==> config.mk <==
export PLATFORM = ihp-sg13g2
export DESIGN_NAME = ball_controller
export DESIGN_NICKNAME = d
export VERILOG_FILES = /design/src/rtl/pong_pkg.sv /design/src/rtl/ball_axis.sv /design/src/rtl/ball_controller.sv
export SDC_FILE = /design/constraint.sdc
export NUM_CORES = 1
export LEC_CHECK = 0
export ABC_AREA = 1
export BUFFER_PORTS_ARGS = -buffer_cell sg13g2_buf_1
export CAP_MARGIN = 20
export CORE_ASPECT_RATIO = 1.75
export CORE_UTILIZATION = 50
export CTS_BUF_LIST = sg13g2_buf_4 sg13g2_buf_8
export CTS_CLUSTER_SIZE = 4
export DETAILED_ROUTE_END_ITERATION = 7
export PLACE_DENSITY = 0.83
export RECOVER_POWER = 100
export SYNTH_ARGS = -nofsm -noshare
export SYNTH_HDL_FRONTEND = slang
export SYNTH_HIERARCHICAL = 1
export SYNTH_SLANG_ARGS = --single-unit
==> constraint.sdc <==
create_clock -name clk -period 4.2 [get_ports clk]
set_input_delay 0.21 -clock clk [delete_from_list [all_inputs] [get_ports clk]]
set_output_delay 0.21 -clock clk [all_outputs]
set_load 0.005 [all_outputs]
==> src/rtl/pong_pkg.sv <==
// rtl/pong_pkg.sv - shared screen constants and ball state type for the pong engine
package pong_pkg;

   localparam int H_ACTIVE = 640;
   localparam int V_ACTIVE = 480;
   localparam int COORD_W  = 11;

   typedef enum logic [1:0] {
      SERVE  = 2'd0,
      MOVING = 2'd1,
      MISSED = 2'd2
   } ball_state_t;

endpackage

==> src/rtl/ball_axis.sv <==
// rtl/ball_axis.sv - one axis of ball position/direction with wall reflect and clamp
module ball_axis
   import pong_pkg::*;
#(
   parameter int W          = 10,
   parameter int SPEED      = 2,
   parameter int HIGH_LIMIT = 632,
   parameter int CENTER     = 316
) (
   input  logic         clk,
   input  logic         reset,
   input  logic         step,
   input  logic         force_reflect,
   input  logic [W-1:0] force_pos,
   input  logic         recenter,
   input  logic         recenter_flip,
   output logic [W-1:0] pos,
   output logic         dir_high,
   output logic         hit_high
);

   localparam logic [COORD_W-1:0] SPEED_C = COORD_W'(SPEED);
   localparam logic [COORD_W-1:0] HIGH_C  = COORD_W'(HIGH_LIMIT);

   logic [COORD_W-1:0] pos_w;
   logic               hit_low;

   // Widened copy keeps pos+SPEED from wrapping near the far wall.
   assign pos_w    = COORD_W'(pos);
   assign hit_high = dir_high && ((pos_w + SPEED_C) >= HIGH_C);
   assign hit_low  = !dir_high && (pos_w <= SPEED_C);

   always_ff @(posedge clk) begin
      if (reset) begin
         pos      <= W'(CENTER);
         dir_high <= 1'b1;
      end else if (recenter) begin
         pos      <= W'(CENTER);
         dir_high <= recenter_flip ? ~dir_high : 1'b1;
      end else if (step) begin
         if (force_reflect) begin
            pos      <= force_pos;
            dir_high <= 1'b0;
         end else if (hit_high) begin
            pos      <= W'(HIGH_LIMIT);
            dir_high <= 1'b0;
         end else if (dir_high) begin
            pos <= pos + W'(SPEED);
         end else if (hit_low) begin
            pos      <= '0;
            dir_high <= 1'b1;
         end else begin
            pos <= pos - W'(SPEED);
         end
      end
   end

endmodule

==> src/rtl/ball_controller.sv <==
// rtl/ball_controller.sv - pong ball engine: serve/move/miss FSM, paddle bounce, pixel draw
module ball_controller
   import pong_pkg::*;
#(
   parameter int BALL_SIZE    = 8,
   parameter int SPEED        = 2,
   parameter int PADDLE_WIDTH = 64,
   parameter int PADDLE_Y     = 464,
   parameter int SERVE_FRAMES = 60
) (
   input  logic       clk,
   input  logic       reset,
   input  logic       frame_tick,
   input  logic       visible,
   input  logic [9:0] x,
   input  logic [8:0] y,
   input  logic [9:0] paddle_x,
   output logic       ball_pixel,
   output logic [9:0] ball_x,
   output logic [8:0] ball_y,
   output logic       miss,
   output logic       serving
);

   localparam int CNT_W = (SERVE_FRAMES > 1) ? $clog2(SERVE_FRAMES) : 1;
   localparam logic [COORD_W-1:0] BS_C  = COORD_W'(BALL_SIZE);
   localparam logic [COORD_W-1:0] SP_C  = COORD_W'(SPEED);
   localparam logic [COORD_W-1:0] PW_C  = COORD_W'(PADDLE_WIDTH);
   localparam logic [COORD_W-1:0] PY_C  = COORD_W'(PADDLE_Y);
   localparam logic [CNT_W-1:0]   LAST_C = CNT_W'(SERVE_FRAMES - 1);

   ball_state_t        state, state_next;
   logic [CNT_W-1:0]   cnt, cnt_next;
   logic               move_step, recenter, miss_next;
   logic               y_down, y_hit_high, x_dir, x_hit_high;
   logic               paddle_hit;
   logic [COORD_W-1:0] x_w, y_w, px_w, bx_w, by_w, bottom_w;
   logic               pixel_next;
   logic               x_unused;

   assign x_unused = x_dir ^ x_hit_high;

   ball_axis #(
      .W          (10),
      .SPEED      (SPEED),
      .HIGH_LIMIT (H_ACTIVE - BALL_SIZE),
      .CENTER     ((H_ACTIVE - BALL_SIZE) / 2)
   ) u_axis_x (
      .clk           (clk),
      .reset         (reset),
      .step          (move_step),
      .force_reflect (1'b0),
      .force_pos     (10'd0),
      .recenter      (recenter),
      .recenter_flip (1'b1),
      .pos           (ball_x),
      .dir_high      (x_dir),
      .hit_high      (x_hit_high)
   );

   // Paddle reflection overrides the bottom-wall clamp on the vertical axis.
   ball_axis #(
      .W          (9),
      .SPEED      (SPEED),
      .HIGH_LIMIT (V_ACTIVE - BALL_SIZE),
      .CENTER     ((V_ACTIVE - BALL_SIZE) / 2)
   ) u_axis_y (
      .clk           (clk),
      .reset         (reset),
      .step          (move_step),
      .force_reflect (paddle_hit),
      .force_pos     (9'(PADDLE_Y - BALL_SIZE)),
      .recenter      (recenter),
      .recenter_flip (1'b0),
      .pos           (ball_y),
      .dir_high      (y_down),
      .hit_high      (y_hit_high)
   );

   assign bx_w     = COORD_W'(ball_x);
   assign by_w     = COORD_W'(ball_y);
   assign px_w     = COORD_W'(paddle_x);
   assign x_w      = COORD_W'(x);
   assign y_w      = COORD_W'(y);
   assign bottom_w = by_w + BS_C;

   // Overlap uses the pre-move horizontal position.
   assign paddle_hit = y_down
                    && (bottom_w <= PY_C)
                    && ((bottom_w + SP_C) >= PY_C)
                    && ((bx_w + BS_C) > px_w)
                    && (bx_w < (px_w + PW_C));

   always_comb begin
      state_next = state;
      cnt_next   = cnt;
      move_step  = 1'b0;
      recenter   = 1'b0;
      miss_next  = 1'b0;
      if (frame_tick) begin
         case (state)
            SERVE: begin
               if (cnt == LAST_C) begin
                  state_next = MOVING;
                  cnt_next   = '0;
               end else begin
                  cnt_next = cnt + 1'b1;
               end
            end
            MOVING: begin
               move_step = 1'b1;
               if (y_hit_high && !paddle_hit) begin
                  state_next = MISSED;
                  miss_next  = 1'b1;
               end
            end
            MISSED: begin
               recenter   = 1'b1;
               state_next = SERVE;
               cnt_next   = '0;
            end
            default: state_next = SERVE;
         endcase
      end
   end

   assign pixel_next = visible
                    && (x_w >= bx_w) && (x_w < (bx_w + BS_C))
                    && (y_w >= by_w) && (y_w < (by_w + BS_C));

   always_ff @(posedge clk) begin
      if (reset) begin
         state      <= SERVE;
         cnt        <= '0;
         miss       <= 1'b0;
         ball_pixel <= 1'b0;
      end else begin
         state      <= state_next;
         cnt        <= cnt_next;
         miss       <= miss_next;
         ball_pixel <= pixel_next;
      end
   end

   assign serving = (state == SERVE);

endmodule

==> results of run 1 <==
worst max-delay path: stages (launching register included):
cell and delay, ps:
dfrbpq_1 240, nand3_1 170, nand2b_1 150, nor2_1 170, xnor2_1 170, nor2_1 70
a21oi_2 60, nand2_1 60, nand2_1 50, nand2_2 40, nand2_1 60, inv_1 120
inv_1 110, nand2_1 170, inv_1 120, nand3_1 90, nand2b_1 60, nand2_1 50
final cells by class:
cell class | count | area [sq um] | share of cell area
clock buffer | 9 | 212 | 0.0302
timing repair buffer | 76 | 552 | 0.0784
inverter | 92 | 521 | 0.0740
tie | 53 | 385 | 0.0547
clock inverter | 1 | 5.44 | 0.000773
multi-input combinational | 439 | 3840 | 0.546
sequential | 31 | 1520 | 0.216
per-stage QoR:
step	utilization	setup slack [ps]	area, sq um	cells
detailed placement	0.579	2350	6870	691
finish	0.593	2120	7040	701
CTS	0.598	2340	7090	701
floorplan	-	2490	6380	620
global route	0.593	1910	7040	701
global placement	0.579	2420	6870	691
placed cells by master, fill, tap and decap left out:
cell	count
nand4_1	5
a21oi_2	4
nor3_1	13
inv_1	88
nor2_1	60
and3_1	1
buf_1	76
nand3_1	35
nor2b_1	7
o21ai_1	38
nor2_2	1
or2_1	1
xor2_1	2
tiehi	36
nand3b_1	1
buf_8	9
a22oi_1	29
xnor2_1	19
nand2b_1	19
a21oi_1	49
inv_2	4
nand2_2	4
inv_8	1
a21o_1	1
and2_1	4
nor4_1	3
dfrbpq_1	31
nand2_1	142
tielo	17
nand2b_2	1
path summary, 6_finish.rpt:
kind	start	to	slack, ps	depth (start not counted)
max	u_axis_x/pos[4]	u_axis_y/pos[3]	2120	17
min	frame_tick	state[1]	280	4
max reg2reg	u_axis_x/pos[4]	u_axis_y/pos[3]	2120	17
min reg2reg	cnt[4]	cnt[4]	300	2
registers in the layout, indices dropped and copies added (netlist names):
signal,cells
ball_pixel,1
cnt,6
miss,1
state,2
u_axis_x/dir_high,1
u_axis_x/pos,10
u_axis_y/dir_high,1
u_axis_y/pos,9
power groups by stage:
stage	clock network, mW	registers, mW	logic [mW]
finish	0.245	0.386	0.0531
global route	0.266	0.386	0.0608
CTS	0.254	0.386	0.0517
detailed placement	0	0.389	0.0515
global placement	0	0.389	0.0496
floorplan	0	0.389	0.0339
routing by layer:
layer   track usage  up-vias
Metal1            -     2089
Metal2        0.283     1699
Metal3        0.101      211
Metal4      0.00936        2
Metal5            0        -
==> qor.yml, run 1 <==
peakVddDrop_mv: 2.34
fin_crit_sh: 0.496
initial_utilization: 0.508
drv_slew: 0
netlist_instances: 571
syn_area_sq_um: 6020
avgViaCountPerCell: 5.71
drv_fanout: 0
dieArea_sq_um: 21300
startpoint_type: "register"
wl_per_cell_microns: 19.5
max-slew-margin-rel: 0.875
gr-total-overflow: 0
critPathArrivalTime_ps: 2130
clkSlewWorstSetupHoldPaths_ps: 30
cts_buffer_depth: 2
io_buffers: 54
switching_share: 0.179
drt-pass1-iter-count: 4
p_seq_frac: 0.564
total_leakage_power_nw: 314
p_int_mw: 0.561
path_max_fanout: 8
grt_max_degree: 10
cts-buffers-inserted: 9
grt_pass1_vias: 3643
htreeDepth: 3
drv_cap: 0
post-route-drc-count: 0
hpwl_microns: 11400
min_period_ps: 2080
worstMarginPinSlew_ps: 313
worstSetupEndpointType: "register"
antenna_found_initial: 0
hold_slack_ps: 279
fill_cells: 733
ys_warn_count: 5
io_pins: 55
fp-row-count: 38
metal2_length_microns: 7920
metal3_length_microns: 4450
root_buffer: "buf_8"
max_freq_ghz: 0.480
cts_hold_buffers: 0
highest_layer: "Metal5"
grt_util_all_layers: 0.0927
cts_tree: "built"
power.total_mw: 0.684
syn_to_final_growth_pct: 16.9
hold_violations: 0
tap-cell-count: 0
cts.sinks: 31
fp.dieH_microns: 180
grt_pass1_wl_microns: 22600
totalWireLength_microns: 13700
outcome: "finished, final reports clean"
path_class: "reg2reg"
nets: 735
hp-class: "in2reg"
cts-resized-gates: 0
rsz0062_at_grt: "no"
clockPowerShare: 0.358
power_density_nw_per_um2: 97.2
cp.required_ps: 4250
core-area_sq_um: 11900
clk_latency_ps: 170
syn_avg_cell_area_sq_um: 10.5
drt.antenna.violating_nets: 0
p_sw_mw: 0.123
finalSetupViolCount: 0
clock_skew_ps: 5.23
fin_setup_tns_ps: 0
metal4WireLength_microns: 1300
postCtsSetupBuffers: 0
vias: 4001
dieWidth_microns: 118
diodes: 0
p_comb_frac: 0.078
drt_iter0_markers: 311
drive_gt1_frac: 0.0342
place_congestion: 0.527
Power figures use the tool's default switching activity.
==> run 2, diff against run 1 <==
==> constraint.sdc (replaced) <==
create_clock -name clk -period 2.07 [get_ports clk]
set_input_delay 0.1035 -clock clk [delete_from_list [all_inputs] [get_ports clk]]
set_output_delay 0.1035 -clock clk [all_outputs]
set_load 0.005 [all_outputs]
==> run 2 against run 1 <==
Effect of this change: clock power is 100% higher; flip-flop and latch count did not move; global-route usage fell by 0.36 points; sequential share of layout area is 0.10 points lower; core utilization up 0.28 points; design area is 0.46% higher; die area is the same; routed wire length fell by 1.7%; hold slack worse by 100 ps; first-iteration DRC count decreased by 12%; combinational power up 100%.
==> qor.yml, run 2 (synthesized netlist as in run 1, its figures left out) <==
diodes: 0
hold_violations: 0
reg_top3: "u_axis_x/pos x10, u_axis_y/pos x9, cnt x6"
cp_slowest_cell: "dfrbpq_1"
dieWidth_microns: 118
worstSetupEndpointType: "register"
core-area_sq_um: 11900
cts.sinks: 31
power.total_mw: 1.38
path_max_fanout: 8
metal4WireLength_microns: 1110
wl_per_cell_microns: 19.1
htreeDepth: 3
drt_iter0_markers: 274
finalSetupViolCount: 0
placed_area_sq_um: 6880
grt_pass1_wl_microns: 21900
fill_cells: 732
worst_path_largest_cell_delay_ps: 240
utilization: 0.596
most-common-layout-cells: "140 x nand2_1, 87 x inv_1, 78 x buf_1"
fp-row-count: 38
power_density_nw_per_um2: 196
cts_buffer_depth: 2
path_class: "reg2reg"
metal3_length_microns: 4460
startpoint_type: "register"
drv_cap: 0
drive_gt1_frac: 0.0398
dp_cells: 693
antenna_found_initial: 0
stdcell_area_sq_um: 7070
peakVddDrop_mv: 5.53
final_cells: 703
cts-buffers-inserted: 9
clock_skew_ps: 3.72
ff2ff_setup_slack_ps: 220
largest_reg_flops: 10
worstMarginPinSlew_ps: 266
place_ws_ps: 249
rsz0062_at_grt: "no"
clkSlewWorstSetupHoldPaths_ps: 30
outcome: "finished, final reports clean"
dieArea_sq_um: 21300
critPathArrivalTime_ps: 1900
fin_ws_ps: 222
grt_pass1_vias: 3626
grt_max_degree: 10
cts-resized-gates: 0
path_cells: "nand3_1 -> nand2b_1 -> nor2_2 -> xnor2_1 -> nor2_1 -> a21oi_2 -> nand2_1 -> nand2_1 -> nand2_2 -> nand2_2 -> inv_1 -> inv_1 -> nand2_2 -> inv_4 -> nand3b_1 -> nand2b_2 -> nand2_1"
place_congestion: 0.515
nets: 737
cts_tree: "built"
max-slew-margin-rel: 0.894
regToRegStartpoint: "u_axis_x/pos[3]"
cp.required_ps: 2120
drv_slew: 0
gr-total-overflow: 0
drv_fanout: 0
drt.antenna.violating_nets: 0
crit_start: "u_axis_x/pos[3]"
tap-cell-count: 0
max_freq_ghz: 0.541
hold_slack_ps: 178
vias: 3947
reg2reg_to: "u_axis_y/pos[7]"
postCtsSetupBuffers: 0
avgViaCountPerCell: 5.61
fin_crit_sh: 0.893
hp-class: "in2reg"
metal2_length_microns: 7860
largest_register: "u_axis_x/pos"
fp.dieH_microns: 180
initial_utilization: 0.508
r2r_cells: 17
syn_to_final_growth_pct: 17.4
io_pins: 55
clk_latency_ps: 170
io_buffers: 54
hpwl_microns: 11100
total_leakage_power_nw: 314
fin_setup_tns_ps: 0
final_common_cell: "nand2_1"
root_buffer: "buf_8"
drt-pass1-iter-count: 4
cp-endpoint: "u_axis_y/pos[7]"
totalWireLength_microns: 13400
post-route-drc-count: 0
grt_util_all_layers: 0.0891
min_period_ps: 1850
cts_hold_buffers: 0
==> run 2: cell types whose count changed in the layout (fill, tap and decap cells not counted), sizes merged <==
cell	previous run	this run
buf	85	87
==> run 2: critical path: cells and delay by family, from the launching register on <==
kind | cells | cell delay (ps)
AND/OR/NAND/NOR | 12 | 1010
buffers and inverters | 3 | 280
flip-flops | 1 | 240
XOR/XNOR | 1 | 150
AO/OA/AOI/OAI | 1 | 60
==> run 2: cell type report <==
class | count | area (sq um) | share of cell area
Tie cell | 53 | 385 | 0.0544
Sequential cell | 31 | 1520 | 0.215
Multi-Input combinational cell | 439 | 3860 | 0.546
Clock buffer | 9 | 212 | 0.0300
Timing Repair Buffer | 78 | 566 | 0.0801
Clock inverter | 1 | 5.44 | 0.000770
Inverter | 92 | 526 | 0.0744
==> run 2: worst min-delay path by stage <==
| stage | from | end | slack (ps) | cells past startpoint |
|---|---|---|---|---|
| after floorplan | reset | state[0] | 150 | 1 |
| after global placement | cnt[4] | cnt[4] | 290 | 2 |
| after detailed placement | cnt[4] | cnt[4] | 290 | 2 |
| after CTS | frame_tick | state[1] | 160 | 4 |
| after global routing | reset | state[0] | 180 | 2 |
| final | frame_tick | state[1] | 180 | 4 |
==> run 2: power breakdown <==
group          internal [mW]  switching, mW  total, mW
Sequential             0.782        0.00181      0.783
Combinational         0.0382         0.0683      0.107
Clock                  0.319          0.173      0.493
Total                   1.14          0.244       1.38
==> run 2: per-layer routing <==
metal,vias to the layer above,share of wire,track usage
Metal5,-,0,0
Metal4,0,0.083,0.00566
Metal3,168,0.33,0.102
Metal2,1691,0.59,0.269
Metal1,2088,-,-
==> run 3, diff against run 2 <==
--- a/config.mk
+++ b/config.mk
@@ -5,7 +5,6 @@
 export SDC_FILE = /design/constraint.sdc
 export NUM_CORES = 1
 export LEC_CHECK = 0
-export ABC_AREA = 1
 export BUFFER_PORTS_ARGS = -buffer_cell sg13g2_buf_1
 export CAP_MARGIN = 20
 export CORE_ASPECT_RATIO = 1.75
@@ -13,7 +12,7 @@
 export CTS_BUF_LIST = sg13g2_buf_4 sg13g2_buf_8
 export CTS_CLUSTER_SIZE = 4
 export DETAILED_ROUTE_END_ITERATION = 7
-export PLACE_DENSITY = 0.83
+export PLACE_DENSITY = 0.82
 export RECOVER_POWER = 100
 export SYNTH_ARGS = -nofsm -noshare
 export SYNTH_HDL_FRONTEND = slang
==> run 3 against run 2 <==
Effect of this change: global-route usage is 0.20 points lower; sequential share of layout area is 1.3 points lower; non-clock buffer count is 24 higher; via count is 11% higher; combinational power is 5% higher.
==> qor.yml, run 3 <==
vias: 4390
cp.required_ps: 2100
grt_max_degree: 9
synth-compound-area-share: 0.259
startpoint_type: "register"
io_buffers: 54
power_density_nw_per_um2: 185
ys_warn_count: 5
crit_start: "u_axis_x/pos[4]"
io_pins: 55
switching_share: 0.178
post-route-drc-count: 0
yosys.area_share.simple: 0.344
synth_ff_type: "dfrbpq_1"
nets: 716
critPathArrivalTime_ps: 1870
dieArea_sq_um: 23100
cts_buffer_depth: 2
drive_gt1_frac: 0.0293
grt_pass1_wl_microns: 23800
cp.buffers_inverters: 1
max_freq_ghz: 0.543
core-area_sq_um: 13100
cts.sinks: 31
synthMuxAreaShare: 0.0165
synthTopCellsByArea: "dfrbpq_1 23%, o21ai_1 8.5%, a221oi_1 6.3%, a21oi_1 5.9%, nand2_1 4.9%"
synthTopCellsByCount: "63 x o21ai_1, 45 x nand2_1, 44 x a21oi_1"
fin_crit_sh: 0.889
dp_cells: 672
final_common_cell: "buf_1"
clk_latency_ps: 170
metal2_usage: 0.267
reg2reg_to: "u_axis_y/pos[8]"
synth_top_area_cell: "dfrbpq_1"
finalSetupViolCount: 0
syn_to_final_growth_pct: 12.3
largest_reg_flops: 10
r2r_cells: 10
path_cells: "buf_1 -> xor2_1 -> mux2_1 -> nand3_1 -> o21ai_1 -> a221oi_1 -> nor3_1 -> or2_1 -> a221oi_1 -> o21ai_1"
diodes: 0
drt_iter0_markers: 360
reg_top3: "u_axis_x/pos x10, u_axis_y/pos x9, cnt x6"
synth_top_cell_area_share: 0.226
cts-resized-gates: 0
regToRegStartpoint: "u_axis_x/pos[4]"
ys_types: 40
netlist_instances: 541
path_max_fanout: 8
hold_violations: 0
use_metal3: 0.0964
globalRoutemetal4Util: 0.00967
cts_hold_buffers: 0
dieWidth_microns: 123
htreeDepth: 3
p_comb_frac: 0.081
gr-total-overflow: 0
cp-endpoint: "u_axis_y/pos[8]"
final_cells: 682
root_buffer: "buf_8"
most-common-layout-cells: "102 x buf_1, 63 x o21ai_1, 45 x nand2_1, 45 x a21oi_1, 39 x nor2_1"
synth_xor_xnor_area_share: 0.0433
cts-buffers-inserted: 9
peakVddDrop_mv: 2.25
synth-seq-area-share: 0.226
tap-cell-count: 0
largest_register: "u_axis_x/pos"
max-slew-margin-rel: 0.850
cts_tree: "built"
min_period_ps: 1840
hpwl_microns: 12100
postCtsSetupBuffers: 0
totalWireLength_microns: 14700
total_leakage_power_nw: 377
fp.dieH_microns: 188
path_class: "reg2reg"
drv_slew: 0
hp-class: "in2reg"
place_congestion: 0.482
drt-pass1-iter-count: 5
grt_util_all_layers: 0.0871
drv_cap: 0
grt_pass1_vias: 3889
clock_skew_ps: 5.81
wl_per_cell_microns: 21.6
synth_comb_area_leader: "simple AND/OR/NAND/NOR gates"
cp_slowest_cell: "nor3_1"
clockPowerShare: 0.357
ff2ff_setup_slack_ps: 230
p_seq_frac: 0.563
fin_setup_tns_ps: 0
outcome: "finished, final reports clean"
avgViaCountPerCell: 6.44
syn_area_sq_um: 6710
rsz0062_at_grt: "no"
drt.antenna.violating_nets: 0
antenna_found_initial: 0
syn_avg_cell_area_sq_um: 12.4
grt_busiest_layer: "Metal2"
worstMarginPinSlew_ps: 377
ys_ff_latch: 31
clkSlewWorstSetupHoldPaths_ps: 30
worstSetupEndpointType: "register"
worst_path_largest_cell_delay_ps: 250
path_delay_family: "simple AND/OR/NAND/NOR gates"
p_sw_mw: 0.248
synth.most_common_cell: "o21ai_1"
drv_fanout: 0
initial_utilization: 0.511
p_int_mw: 1.14
fp-row-count: 40
cp.depth: 10
## run 3: power groups by stage
| stage | logic [mW] | registers [mW] | clock network (mW) |
|---|---|---|---|
| 6_report | 0.112 | 0.783 | 0.496 |
| 3_3_place_gp | 0.106 | 0.789 | 0 |
| 4_1_cts | 0.110 | 0.783 | 0.504 |
| 5_1_grt | 0.127 | 0.783 | 0.529 |
| 2_1_floorplan | 0.0697 | 0.789 | 0 |
| 3_5_place_dp | 0.109 | 0.789 | 0 |
## run 3: area by class of cell
type | instances | area (sq um)
fill | 767 | 5600
multi-input combinational | 442 | 4430
sequential | 31 | 1520
timing repair buffer | 102 | 740
tie | 60 | 435
clock buffer | 9 | 212
inverter | 37 | 201
clock inverter | 1 | 5.44
## run 3: worst min path at each step
stage	from	to	slack [ps]	depth (start not counted)
after floorplan	reset	cnt[0]	160	1
after global placement	reset	cnt[0]	270	2
after detailed placement	reset	cnt[0]	260	2
after CTS	reset	cnt[0]	80	2
after global routing	reset	cnt[0]	80	2
final	reset	cnt[0]	90	2
## run 3: kinds of logic after synthesis
logic type	Yosys count
compound gates	165
flops	31
mux	6
buf+inv	64
simple gates	251
xor+xnor	20
other cells	4
## run 3: metrics by stage
step           instance area (sq um)  utilization  setup WS (ps)  hold slack [ps]  total power, mW
2_1_floorplan                   7120            -            384              156            0.859
4_1_cts                         7560        0.576            324             81.8             1.40
5_1_grt                         7540        0.574           87.6             81.2             1.44
3_5_place_dp                    7340        0.559            334              265            0.899
6_report                        7540        0.574            230             89.2             1.39
3_3_place_gp                    7340        0.559            392              267            0.896
## run 3: per-layer routing
metal | routed length (microns) | share of wire
Metal5 | 6 | 0.00041
Metal4 | 1340 | 0.091
Metal3 | 4880 | 0.33
Metal2 | 8480 | 0.58
